File: src/rtl/ddr5_phy_crc_insert.sv
// DDR5 write-path CRC transmitter: forwards 8-beat write bursts with one register
// stage and, when write CRC is enabled, appends a per-nibble CRC-8 beat as beat 9.
module ddr5_phy_crc_insert #(
   parameter int pDRAM_SIZE = 4
) (
   input  logic                    clk_i,
   input  logic                    rst_i,
   input  logic                    crc_en_i,
   input  logic                    wrdata_valid_i,
   input  logic [2*pDRAM_SIZE-1:0] wrdata_i,
   output logic                    wrdata_ready_o,
   output logic                    wrdata_valid_o,
   output logic [2*pDRAM_SIZE-1:0] wrdata_o,
   output logic                    crc_beat_o
);

   localparam int W   = 2 * pDRAM_SIZE;
   localparam int NIB = pDRAM_SIZE / 4;

   typedef enum logic [1:0] {
      ST_IDLE,
      ST_DATA,
      ST_CRC
   } state_t;

   state_t               state_q, state_d;
   logic [3:0]           cnt_q, cnt_d;
   logic                 en_q, en_d;
   logic [NIB*8-1:0]     crc_q, crc_d;
   logic                 valid_q, valid_d;
   logic [W-1:0]         data_q, data_d;
   logic                 crcb_q, crcb_d;

   logic                 accept;
   logic [NIB*8-1:0]     crc_base;
   logic [NIB*8-1:0]     crc_next;
   logic [W-1:0]         crc_word;

   // Serial CRC-8 (x^8+x^2+x+1) over one beat of a nibble: UI 2k DQ0..3, then UI 2k+1 DQ0..3.
   function automatic logic [7:0] crc8_step(input logic [7:0] c_in,
                                            input logic [3:0] ui_a,
                                            input logic [3:0] ui_b);
      logic [7:0] c;
      logic [7:0] bits;
      logic       fb;
      c    = c_in;
      bits = {ui_b, ui_a};
      for (int unsigned i = 0; i < 8; i++) begin
         fb = c[7] ^ bits[i];
         c  = {c[6:0], 1'b0} ^ (fb ? 8'h07 : 8'h00);
      end
      return c;
   endfunction

   assign wrdata_ready_o = (state_q != ST_CRC);
   assign accept         = wrdata_valid_i && wrdata_ready_o;

   // The first beat of a burst starts from a zero CRC rather than the stale register.
   always_comb begin
      crc_base = (state_q == ST_IDLE) ? '0 : crc_q;
      crc_next = '0;
      crc_word = '0;
      for (int unsigned n = 0; n < NIB; n++) begin
         crc_next[8*n +: 8] = crc8_step(crc_base[8*n +: 8], wrdata_i[4*n +: 4],
                                        wrdata_i[pDRAM_SIZE + 4*n +: 4]);
         crc_word[4*n +: 4]              = crc_q[8*n +: 4];
         crc_word[pDRAM_SIZE + 4*n +: 4] = crc_q[8*n + 4 +: 4];
      end
   end

   always_comb begin
      state_d = state_q;
      cnt_d   = cnt_q;
      en_d    = en_q;
      crc_d   = crc_q;
      valid_d = 1'b0;
      data_d  = data_q;
      crcb_d  = 1'b0;

      if (accept) begin
         valid_d = 1'b1;
         data_d  = wrdata_i;
         crc_d   = crc_next;
      end

      case (state_q)
         ST_IDLE: begin
            if (accept) begin
               state_d = ST_DATA;
               cnt_d   = 4'd1;
               en_d    = crc_en_i;
            end
         end
         ST_DATA: begin
            if (accept) begin
               cnt_d = cnt_q + 4'd1;
               if (cnt_q == 4'd7) begin
                  state_d = en_q ? ST_CRC : ST_IDLE;
               end
            end
         end
         ST_CRC: begin
            valid_d = 1'b1;
            data_d  = crc_word;
            crcb_d  = 1'b1;
            state_d = ST_IDLE;
         end
         default: state_d = ST_IDLE;
      endcase
   end

   always_ff @(posedge clk_i or posedge rst_i) begin
      if (rst_i) begin
         state_q <= ST_IDLE;
         cnt_q   <= '0;
         en_q    <= 1'b0;
         crc_q   <= '0;
         valid_q <= 1'b0;
         data_q  <= '0;
         crcb_q  <= 1'b0;
      end else begin
         state_q <= state_d;
         cnt_q   <= cnt_d;
         en_q    <= en_d;
         crc_q   <= crc_d;
         valid_q <= valid_d;
         data_q  <= data_d;
         crcb_q  <= crcb_d;
      end
   end

   assign wrdata_valid_o = valid_q;
   assign wrdata_o       = data_q;
   assign crc_beat_o     = crcb_q;

endmodule

File: config.mk
export PLATFORM = asap7
export DESIGN_NAME = ddr5_phy_crc_insert
export DESIGN_NICKNAME = d
export VERILOG_FILES = /design/src/rtl/ddr5_phy_crc_insert.sv
export SDC_FILE = /design/constraint.sdc
export NUM_CORES = 1
export LEC_CHECK = 0
export BUFFER_PORTS_ARGS = -buffer_cell BUFx2_ASAP7_75t_R
export CAP_MARGIN = 10
export CORE_ASPECT_RATIO = 1.4
export CORE_MARGIN = 2
export CORE_UTILIZATION = 58
export CORNER = BC
export DETAILED_ROUTE_END_ITERATION = 10
export GPL_ROUTABILITY_DRIVEN = 0
export GPL_TIMING_DRIVEN = 1
export PLACE_DENSITY = 0.88
export SETUP_SLACK_MARGIN = 10.0
export SYNTH_ARGS = -nofsm -noshare
export SYNTH_HDL_FRONTEND = slang
export SYNTH_SLANG_ARGS = --single-unit
File: constraint.sdc
# times in ps, capacitances in fF
create_clock -name clk_i -period 236 [get_ports clk_i]
set_clock_uncertainty 15 [all_clocks]
set_input_delay 23.6 -clock clk_i [delete_from_list [all_inputs] [get_ports clk_i]]
set_output_delay 23.6 -clock clk_i [all_outputs]
set_load 3 [all_outputs]
==> results.md, run 1 <==
- Max H-tree Level: 1
- CP Launch Type: flip-flop
- First-pass GRT wire length: between 700 and 800 um
- WP data required: 245 ps
- Die Y: between 10 and 15 um
- Final Cycle Share: ~92%
- M4 wire len: about 31 um
- Yosys cell types: 32
- Minimum clock period: 217 ps
- Post-layout net count: 236
- Sink Count: 25
- Vias in the first global route: 1572
- Vias per std cell: just under 6
- Largest net degree at the start of global routing: 26
- Critical path type: flip-flop to flip-flop
- Wire length on M2: 161 um
- Final setup margin: 18.7 ps
- Place WS: around 21 ps
- Worst setup EP type: flip-flop
- Row cnt: 28
- Uppermost layer routed: M5
- Wirelength per Cell: 1.58 um
- Worst hold endpoint: wrdata_o[7]$_DFFE_PP0P_
- Vias: 1646
- Initial core utilization: between 60% and 70%
- Sequential Power Share: a little under a third
- Drt first pass iters: 4
- Die width: 9.56 um
- Clock power frac: 7.1%
- Clk pin slew, worst setup/hold paths: around 30 ps
- Mapped Cells: 171
- Max cap viols: 0
- Initial DRC Count: 17
- Pleak: between 0.01 and 0.015 uW
- CP max stage delay: around 66 ps
- Post-synthesis sequential area ratio: 37.8%
- Clk Latency, worst-skew pair: approximately 37 ps
- CP cell instances: NAND2x2 -> AO21x1 -> AND3x4 -> OA211x2 -> OA31x2
- Num ports: 23
- Reg2reg path depth: 5
- Max-slew violation count: 0
- Hold Crit Class: input port to flip-flop
- Flop and latch count out of synthesis: 25
- Grt ovf: 0
- Area leader, netlist: DFFASRHQNx1
- Largest cells by area after synthesis: DFFASRHQNx1, XOR2x2, AO21x1
- Clk root buf: BUFx2
- Drt total wl: 442 um
- Least-Margin Pin Slew: 157 ps
- Hpwl dp: ~350 um
- Setup repair after global routing missed its margin: false
- Worst-path maximum fanout: 11
- Total GRT Usage: 4.87%
- Worst path slowest cell: DFFASRHQNx1
- Cts repair resizes: 0
- Synth Warn #: 1
- Setup total negative slack: 0 ps
- Worst r2r src: state_q[1]$_DFFE_PP0P_
- Clk buf depth: 2
- Net Sw Power: 402 uW
- Routed Antenna Nets: 0
- Fraction of final layout cells sized beyond drive strength 1: 37.2%
- # DRC: 0
- Peak VDD IR: 17.3 mV
- Status: completed
- Peak Freq: 4.60 GHz
- Arrival time worst endpoint: between 200 and 250 ps
- Synthesized area: about 25 um^2
- Post-Syn Area per Cell: 0.147 um^2
- DR WL M3: around 230 um
- Sw Ratio: 40.8%
- Worst Hold Depth: 4
- CORE AREA: 41.2 um^2
- Yosys top cell area share: 37.8%
- Comb pwr share: 62.6%
- Port-buffer cells: 22
- Reg2Reg Capture Point: crc_q[2]$_DFFE_PP0P_
- CTS tree: built
- Area Growth Syn to Fin: 17.8%
- Die area: 113 um^2
- Worst reg2reg setup slack: 19 ps
- Power Density: 33400 mW/mm^2
- Max_slew headroom: 51.0%
- N_diodes: 0
- Beginning of the worst hold path: wrdata_i[7]
- Total CTS buffers: 3
- # setup viols final: 0
- Internal Power: 584 uW
- Hold Fails Final Rpt: 0
[cell families (layout without fill, tap and decap cells)]
family	count (synthesis)	in the layout	share of synthesized area, %
flops	25	25	37.8
compound gates	55	55	25.8
simple gates	44	44	17.8
xor+xnor	17	17	10.9
buf+inv	29	57	7.45
other cells	1	25	0.175
[stage by stage]
stage               cells  utilization, %  hold WS [ps]  cell area [um^2]  power (uW)
global placement      269            69.8          24.8              28.8         905
CTS                   276            71.0         0.291              29.3         983
floorplan             195               -          13.5              26.1         863
finish                279            71.6          1.11              29.5         987
detailed placement    269            69.8          25.4              28.8         914
global route          279            71.6        -0.362              29.5        1020
[flip-flops by register name, indices dropped and copies added, names as in the netlist]
name / cells
crc_q: 8
cnt_q: 4
wrdata_valid_o: 1
wrdata_o: 8
crc_beat_o: 1
en_q: 1
state_q: 2
[cells in the final DEF, fill, tap and decap left out, types with 2 or more instances in the layout]
cell         count
OA21x2           3
OA31x2           2
OAI21x1          4
BUFx2           30
INVx1           21
DFFASRHQNx1     25
NAND2x1         15
AND2x2           7
AO22x1           2
OR3x1            6
XOR2x2          10
NOR2x1           4
AOI21x1         10
XNOR2x2          6
OA211x2         11
NAND3x1          5
BUFx3            5
AOI211x1         2
AND3x1           2
AO21x1          17
TIEHIx1         25
AO31x2           2
[repair_timing]
item,CTS,global route
endpoints found under the setup margin,0,1
setup buffers,0,2
hold endpoints to repair,4,1
hold buffers,3,1
[layer usage]
| metal | GRT usage (%) | vias up |
|---|---|---|
| M2 | 10.3 | 901 |
| M3 | 10.6 | 77 |
| M1 | - | 651 |
| M6 | 0 | 0 |
| M4 | 1.10 | 17 |
| M7 | 0 | - |
| M5 | 1.34 | 0 |
[worst max-delay path by stage]
stage	slack, ps	cells after the start	endpoint	startpoint
final	19	5	crc_q[2]$_DFFE_PP0P_	state_q[1]$_DFFE_PP0P_
after detailed placement	21	5	crc_q[2]$_DFFE_PP0P_	state_q[1]$_DFFE_PP0P_
after floorplan	39	6	crc_q[2]$_DFFE_PP0P_	state_q[0]$_DFFE_PP0P_
after global routing	13	4	wrdata_ready_o	state_q[0]$_DFFE_PP0P_
after global placement	24	5	crc_q[2]$_DFFE_PP0P_	state_q[1]$_DFFE_PP0P_
after CTS	15	5	crc_q[2]$_DFFE_PP0P_	state_q[1]$_DFFE_PP0P_
[critical path, delay by kind of cell (launching register included)]
family / cells / cell delay, ps
AND/OR/NAND/NOR: 2 / 60
flip-flops: 1 / 66
AO/OA/AOI/OAI: 3 / 62
[power groups by stage]
stage               logic, uW  clock network (uW)  registers (uW)
floorplan                 573                   0             290
global placement          603                   0             302
detailed placement        610                   0             304
CTS                       613                71.6             299
global route              640                75.9             303
finish                    617                70.4             299
[cells in the mapped netlist]
master        n
TIEHIx1       1
AND3x4        1
OR2x2         1
AO22x2        1
AND3x1        2
OA21x2        3
AO21x2        1
AOI21x1      10
BUFx6f        2
OR3x1         6
XOR2x2       10
NAND2x1      15
INVx1        21
BUFx2         4
AO21x1       17
NAND2x2       1
NOR2x1        4
AND2x2        7
AOI211x1      2
AND2x4        1
DFFASRHQNx1  25
OA211x2      11
OA31x2        2
XNOR2x1       1
OAI21x1       4
AO22x1        2
AO31x2        2
XNOR2x2       6
BUFx12f       1
INVx5         1
OR4x1         1
NAND3x1       5
[layout make-up]
type                            count  area (um^2)
Inverter                           22         1.02
Fill cell                         209         11.7
Clock buffer                        4        0.292
Tie cell                           25         1.09
Multi-Input combinational cell    116         13.7
Timing Repair Buffer               31         2.33
Tap cell                           56         1.63
Sequential cell                    25         9.48
(Power assumes the default switching activity.)
==> run 2, diff against run 1 <==
ABC_AREA = 1   (was default)
==> run 2 against run 1 <==
- setup slack worse by 1.5 ps
- via count down 5.5%
- sequential power down 16%
- clock power down 3.6%
- die area down 4.3%
- utilization up 2.4 points
- flip-flop and latch count unchanged
- final cell count up 1.1%
- combinational power up 4.5%
- area after synthesis down 6.9%
- critical path depth up 3
- total power down 2.1%
==> results.md, run 2 <==
- N_diodes: 0 (unchanged)
- Xor/xnor cell area share of the yosys netlist: 15.5% (+4.6 points)
- Post-synthesis sequential area ratio: 40.6% (+2.8 points)
- Most common cell in the netlist: INVx1
- Worst setup EP type: flip-flop
- Synth Warn #: 1 (unchanged)
- Initial DRC Count: 54 (+37)
- Pleak: 0.0143 uW (-3.0%)
- Wirelength per Cell: 1.41 um (-11%)
- Least-Margin Pin Slew: 148 ps (-8.63 ps)
- Comb pwr share: 66.8% (+4.2 points)
- Largest net degree at the start of global routing: 26 (unchanged)
- Async SR Flop Fraction: 100% (unchanged)
- Sink Count: 25 (unchanged)
- Synthesized area: 23.3 um^2 (-6.9%)
- Yosys top cell area share: 40.6% (+2.8 points)
- Setup repair after global routing missed its margin: true
- Die area: 108 um^2 (-4.3%)
- # DRC: 0 (unchanged)
- Vias per std cell: 5.51 (-6.5%)
- Num ports: 23 (unchanged)
- Post-layout net count: 241 (+2.1%)
- Compound-Gate Fraction of Synth Area: 18.6% (-7.3 points)
- Port-buffer cells: 22 (unchanged)
- CTS tree: built
- Worst path slowest cell: DFFASRHQNx1
- Initial core utilization: 60.5% (-0.28 points)
- Fraction of final layout cells sized beyond drive strength 1: 32.0% (-5.2 points)
- Sw Ratio: 40.5% (-0.29 points)
- WP data required: 243 ps (-2 ps)
- Total CTS buffers: 3 (unchanged)
- Hold Slack: 4.01 ps (+2.90 ps)
- CP Launch Type: flip-flop
- Max-slew violation count: 0 (unchanged)
- Status: completed
- Internal Power: 575 uW (-1.7%)
- Clk pin slew, worst setup/hold paths: 30 ps (about the same)
- Die Y: 11.5 um (-2.3%)
- Vias in the first global route: 1532 (-2.5%)
- CP most frequent cell: AOI21x1
- Arrival time worst endpoint: 226 ps (about the same)
- List of most frequent post-synthesis cells: INVx1, DFFASRHQNx1, NAND2x1
- First-pass GRT wire length: 665 um (-8.4%)
- Final Cycle Share: 92.7% (+0.63 points)
- Minimum clock period: 219 ps (+1.49 ps)
- Routed Antenna Nets: 0 (unchanged)
- Hold Crit Class: input port to asynchronous set/reset pin
- Area Growth Syn to Fin: 22.3%
- Flop and latch count out of synthesis: 25 (unchanged)
- Vias: 1555 (-5.5%)
- Mapped Cells: 165 (-3.5%)
- Hpwl dp: 330 um (-6.3%)
- Dominant synthesized flop cell: DFFASRHQNx1
- Simple-Gate Fraction of Synth Area: 15.7% (-2.1 points)
- CP max stage delay: 50 ps (-15 ps)
- Finished Layout Cells: 282 (+1.1%)
- Sequential Power Share: 26.1% (-4.2 points)
- Net Sw Power: 391 uW (-2.8%)
- Design Power: 966 uW (-2.1%)
- Dpl cell area: 27.2 um^2 (-5.4%)
- Peak Freq: 4.57 GHz (-0.68%)
- Drt first pass iters: 2 (-2)
- Max_slew headroom: 53.7% (+2.7 points)
- Commonest non-fill, non-tap cell in the layout: BUFx2
- Worst-path maximum fanout: 7 (-4)
- Post-Syn Area per Cell: 0.141 um^2 (-3.5%)
- Power Density: 33800 mW/mm^2 (+1.2%)
- Max H-tree Level: 1 (unchanged)
- Fillers: 185 (-11%)
- Commonest cells after routing, fill and taps aside: BUFx2, INVx1, DFFASRHQNx1, TIEHIx1, NAND2x1
- Total GRT Usage: 4.56% (-0.31 points)
- Yosys cell types: 27 (-16%)
- Row cnt: 27 (-3.6%)
- Hold Fails Final Rpt: 0 (unchanged)
- Clk Latency, worst-skew pair: 36 ps (about the same)
- Setup total negative slack: 0 ps (unchanged)
- Drt total wl: 397 um (-10%)
- Area share of fa/ha/maj cells after synthesis: 0% (unchanged)
- Clk buf depth: 2 (unchanged)
- Largest cells by area after synthesis: DFFASRHQNx1, XOR2x2, NAND2x1
- Die width: 9.36 um (-2.0%)
- Peak VDD IR: 14.2 mV (-18%)
- Fin area: 28.5 um^2 (-3.3%)
- Area leader, netlist: DFFASRHQNx1
- Max cap viols: 0 (unchanged)
- Placed Cells: 264 (-1.9%)
- # setup viols final: 0 (unchanged)
- Critical path type: flip-flop to flip-flop
- Grt ovf: 0 (unchanged)
- Main combinational cell family by area after synthesis: compound AO/OA/AOI/OAI gates
- CP cell instances: BUFx6f -> AOI21x1 -> XOR2x2 -> NAND2x1 -> AOI21x1 -> NOR2x1 -> XOR2x1 -> OAI21x1
- CORE AREA: 38.6 um^2 (-6.4%)
- Clock power frac: 7.0% (about the same)
- Clk root buf: BUFx2
run 2: per-layer routing:
layer,vias up,GRT usage [%],wire [um]
M1,619,-,-
M2,835,9.06,135
M3,87,9.88,212
M4,14,1.69,36
M5,0,1.37,12
M6,0,0,0
M7,-,0,0
run 2: area by class of cell:
class	instances	area (um^2)	share of cell area, %
tie	25	1.09	3.83
clock buffer	4	0.292	1.02
multi-input combinational	103	11.6	40.7
tap	54	1.57	5.52
timing repair buffer	39	2.97	10.4
sequential	25	9.48	33.2
inverter	32	1.53	5.36
run 2: logic make-up (layout without fill, tap and decap cells):
kind of cell	Yosys count	after routing
AO/OA/AOI/OAI	41	41
AND/OR/NAND/NOR	40	40
buffers and inverters	36	75
flip-flops	25	25
XOR/XNOR	22	22
other	1	25
run 2: final timing paths:
check,from,end,slack [ps],depth (start not counted)
min in group clk_i,crc_en_i,en_q$_DFFE_PP0P_,5,4
max in group asynchronous,rst_i,crc_q[7]$_DFFE_PP0P_,174,2
worst min-delay path,rst_i,wrdata_o[1]$_DFFE_PP0P_,4,2
worst max register to register,state_q[1]$_DFFE_PP0P_,crc_q[2]$_DFFE_PP0P_,17,8
worst min register to register,wrdata_o[0]$_DFFE_PP0P_,wrdata_o[0]$_DFFE_PP0P_,33,2
worst max-delay path,state_q[1]$_DFFE_PP0P_,crc_q[2]$_DFFE_PP0P_,17,8
run 2: what timing repair did:
| action | in CTS | in global routing |
|---|---|---|
| resized for setup | 0 | 0 |
| setup buffers | 0 | 2 |
| endpoints found under the setup margin | 0 | 4 |
| hold buffers | 11 | 1 |
| endpoints found under the hold margin | 9 | 1 |
run 2: power by group through the flow:
| stage | combinational [uW] | sequential [uW] | clock, uW |
|---|---|---|---|
| 3_5_place_dp | 634 | 258 | 0 |
| 5_1_grt | 670 | 255 | 74.7 |
| 4_1_cts | 640 | 253 | 69.5 |
| 2_1_floorplan | 582 | 254 | 0 |
| 3_3_place_gp | 626 | 257 | 0 |
| 6_report | 645 | 252 | 67.9 |
run 2: stage by stage:
stage                     worst slack (ps)  util [%]
after CTS                             14.4      73.4
after floorplan                       25.8         -
final                                 17.3      74.0
after global routing                  9.96      74.0
after global placement                22.7      70.5
after detailed placement              20.5      70.5
run 2: worst max-delay path: cells and delay by family (launching register included):
kind / cells / cell delay, ps
xor+xnor: 2 / 56
flops: 1 / 50
simple gates: 2 / 23
compound gates: 3 / 36
buf+inv: 1 / 22
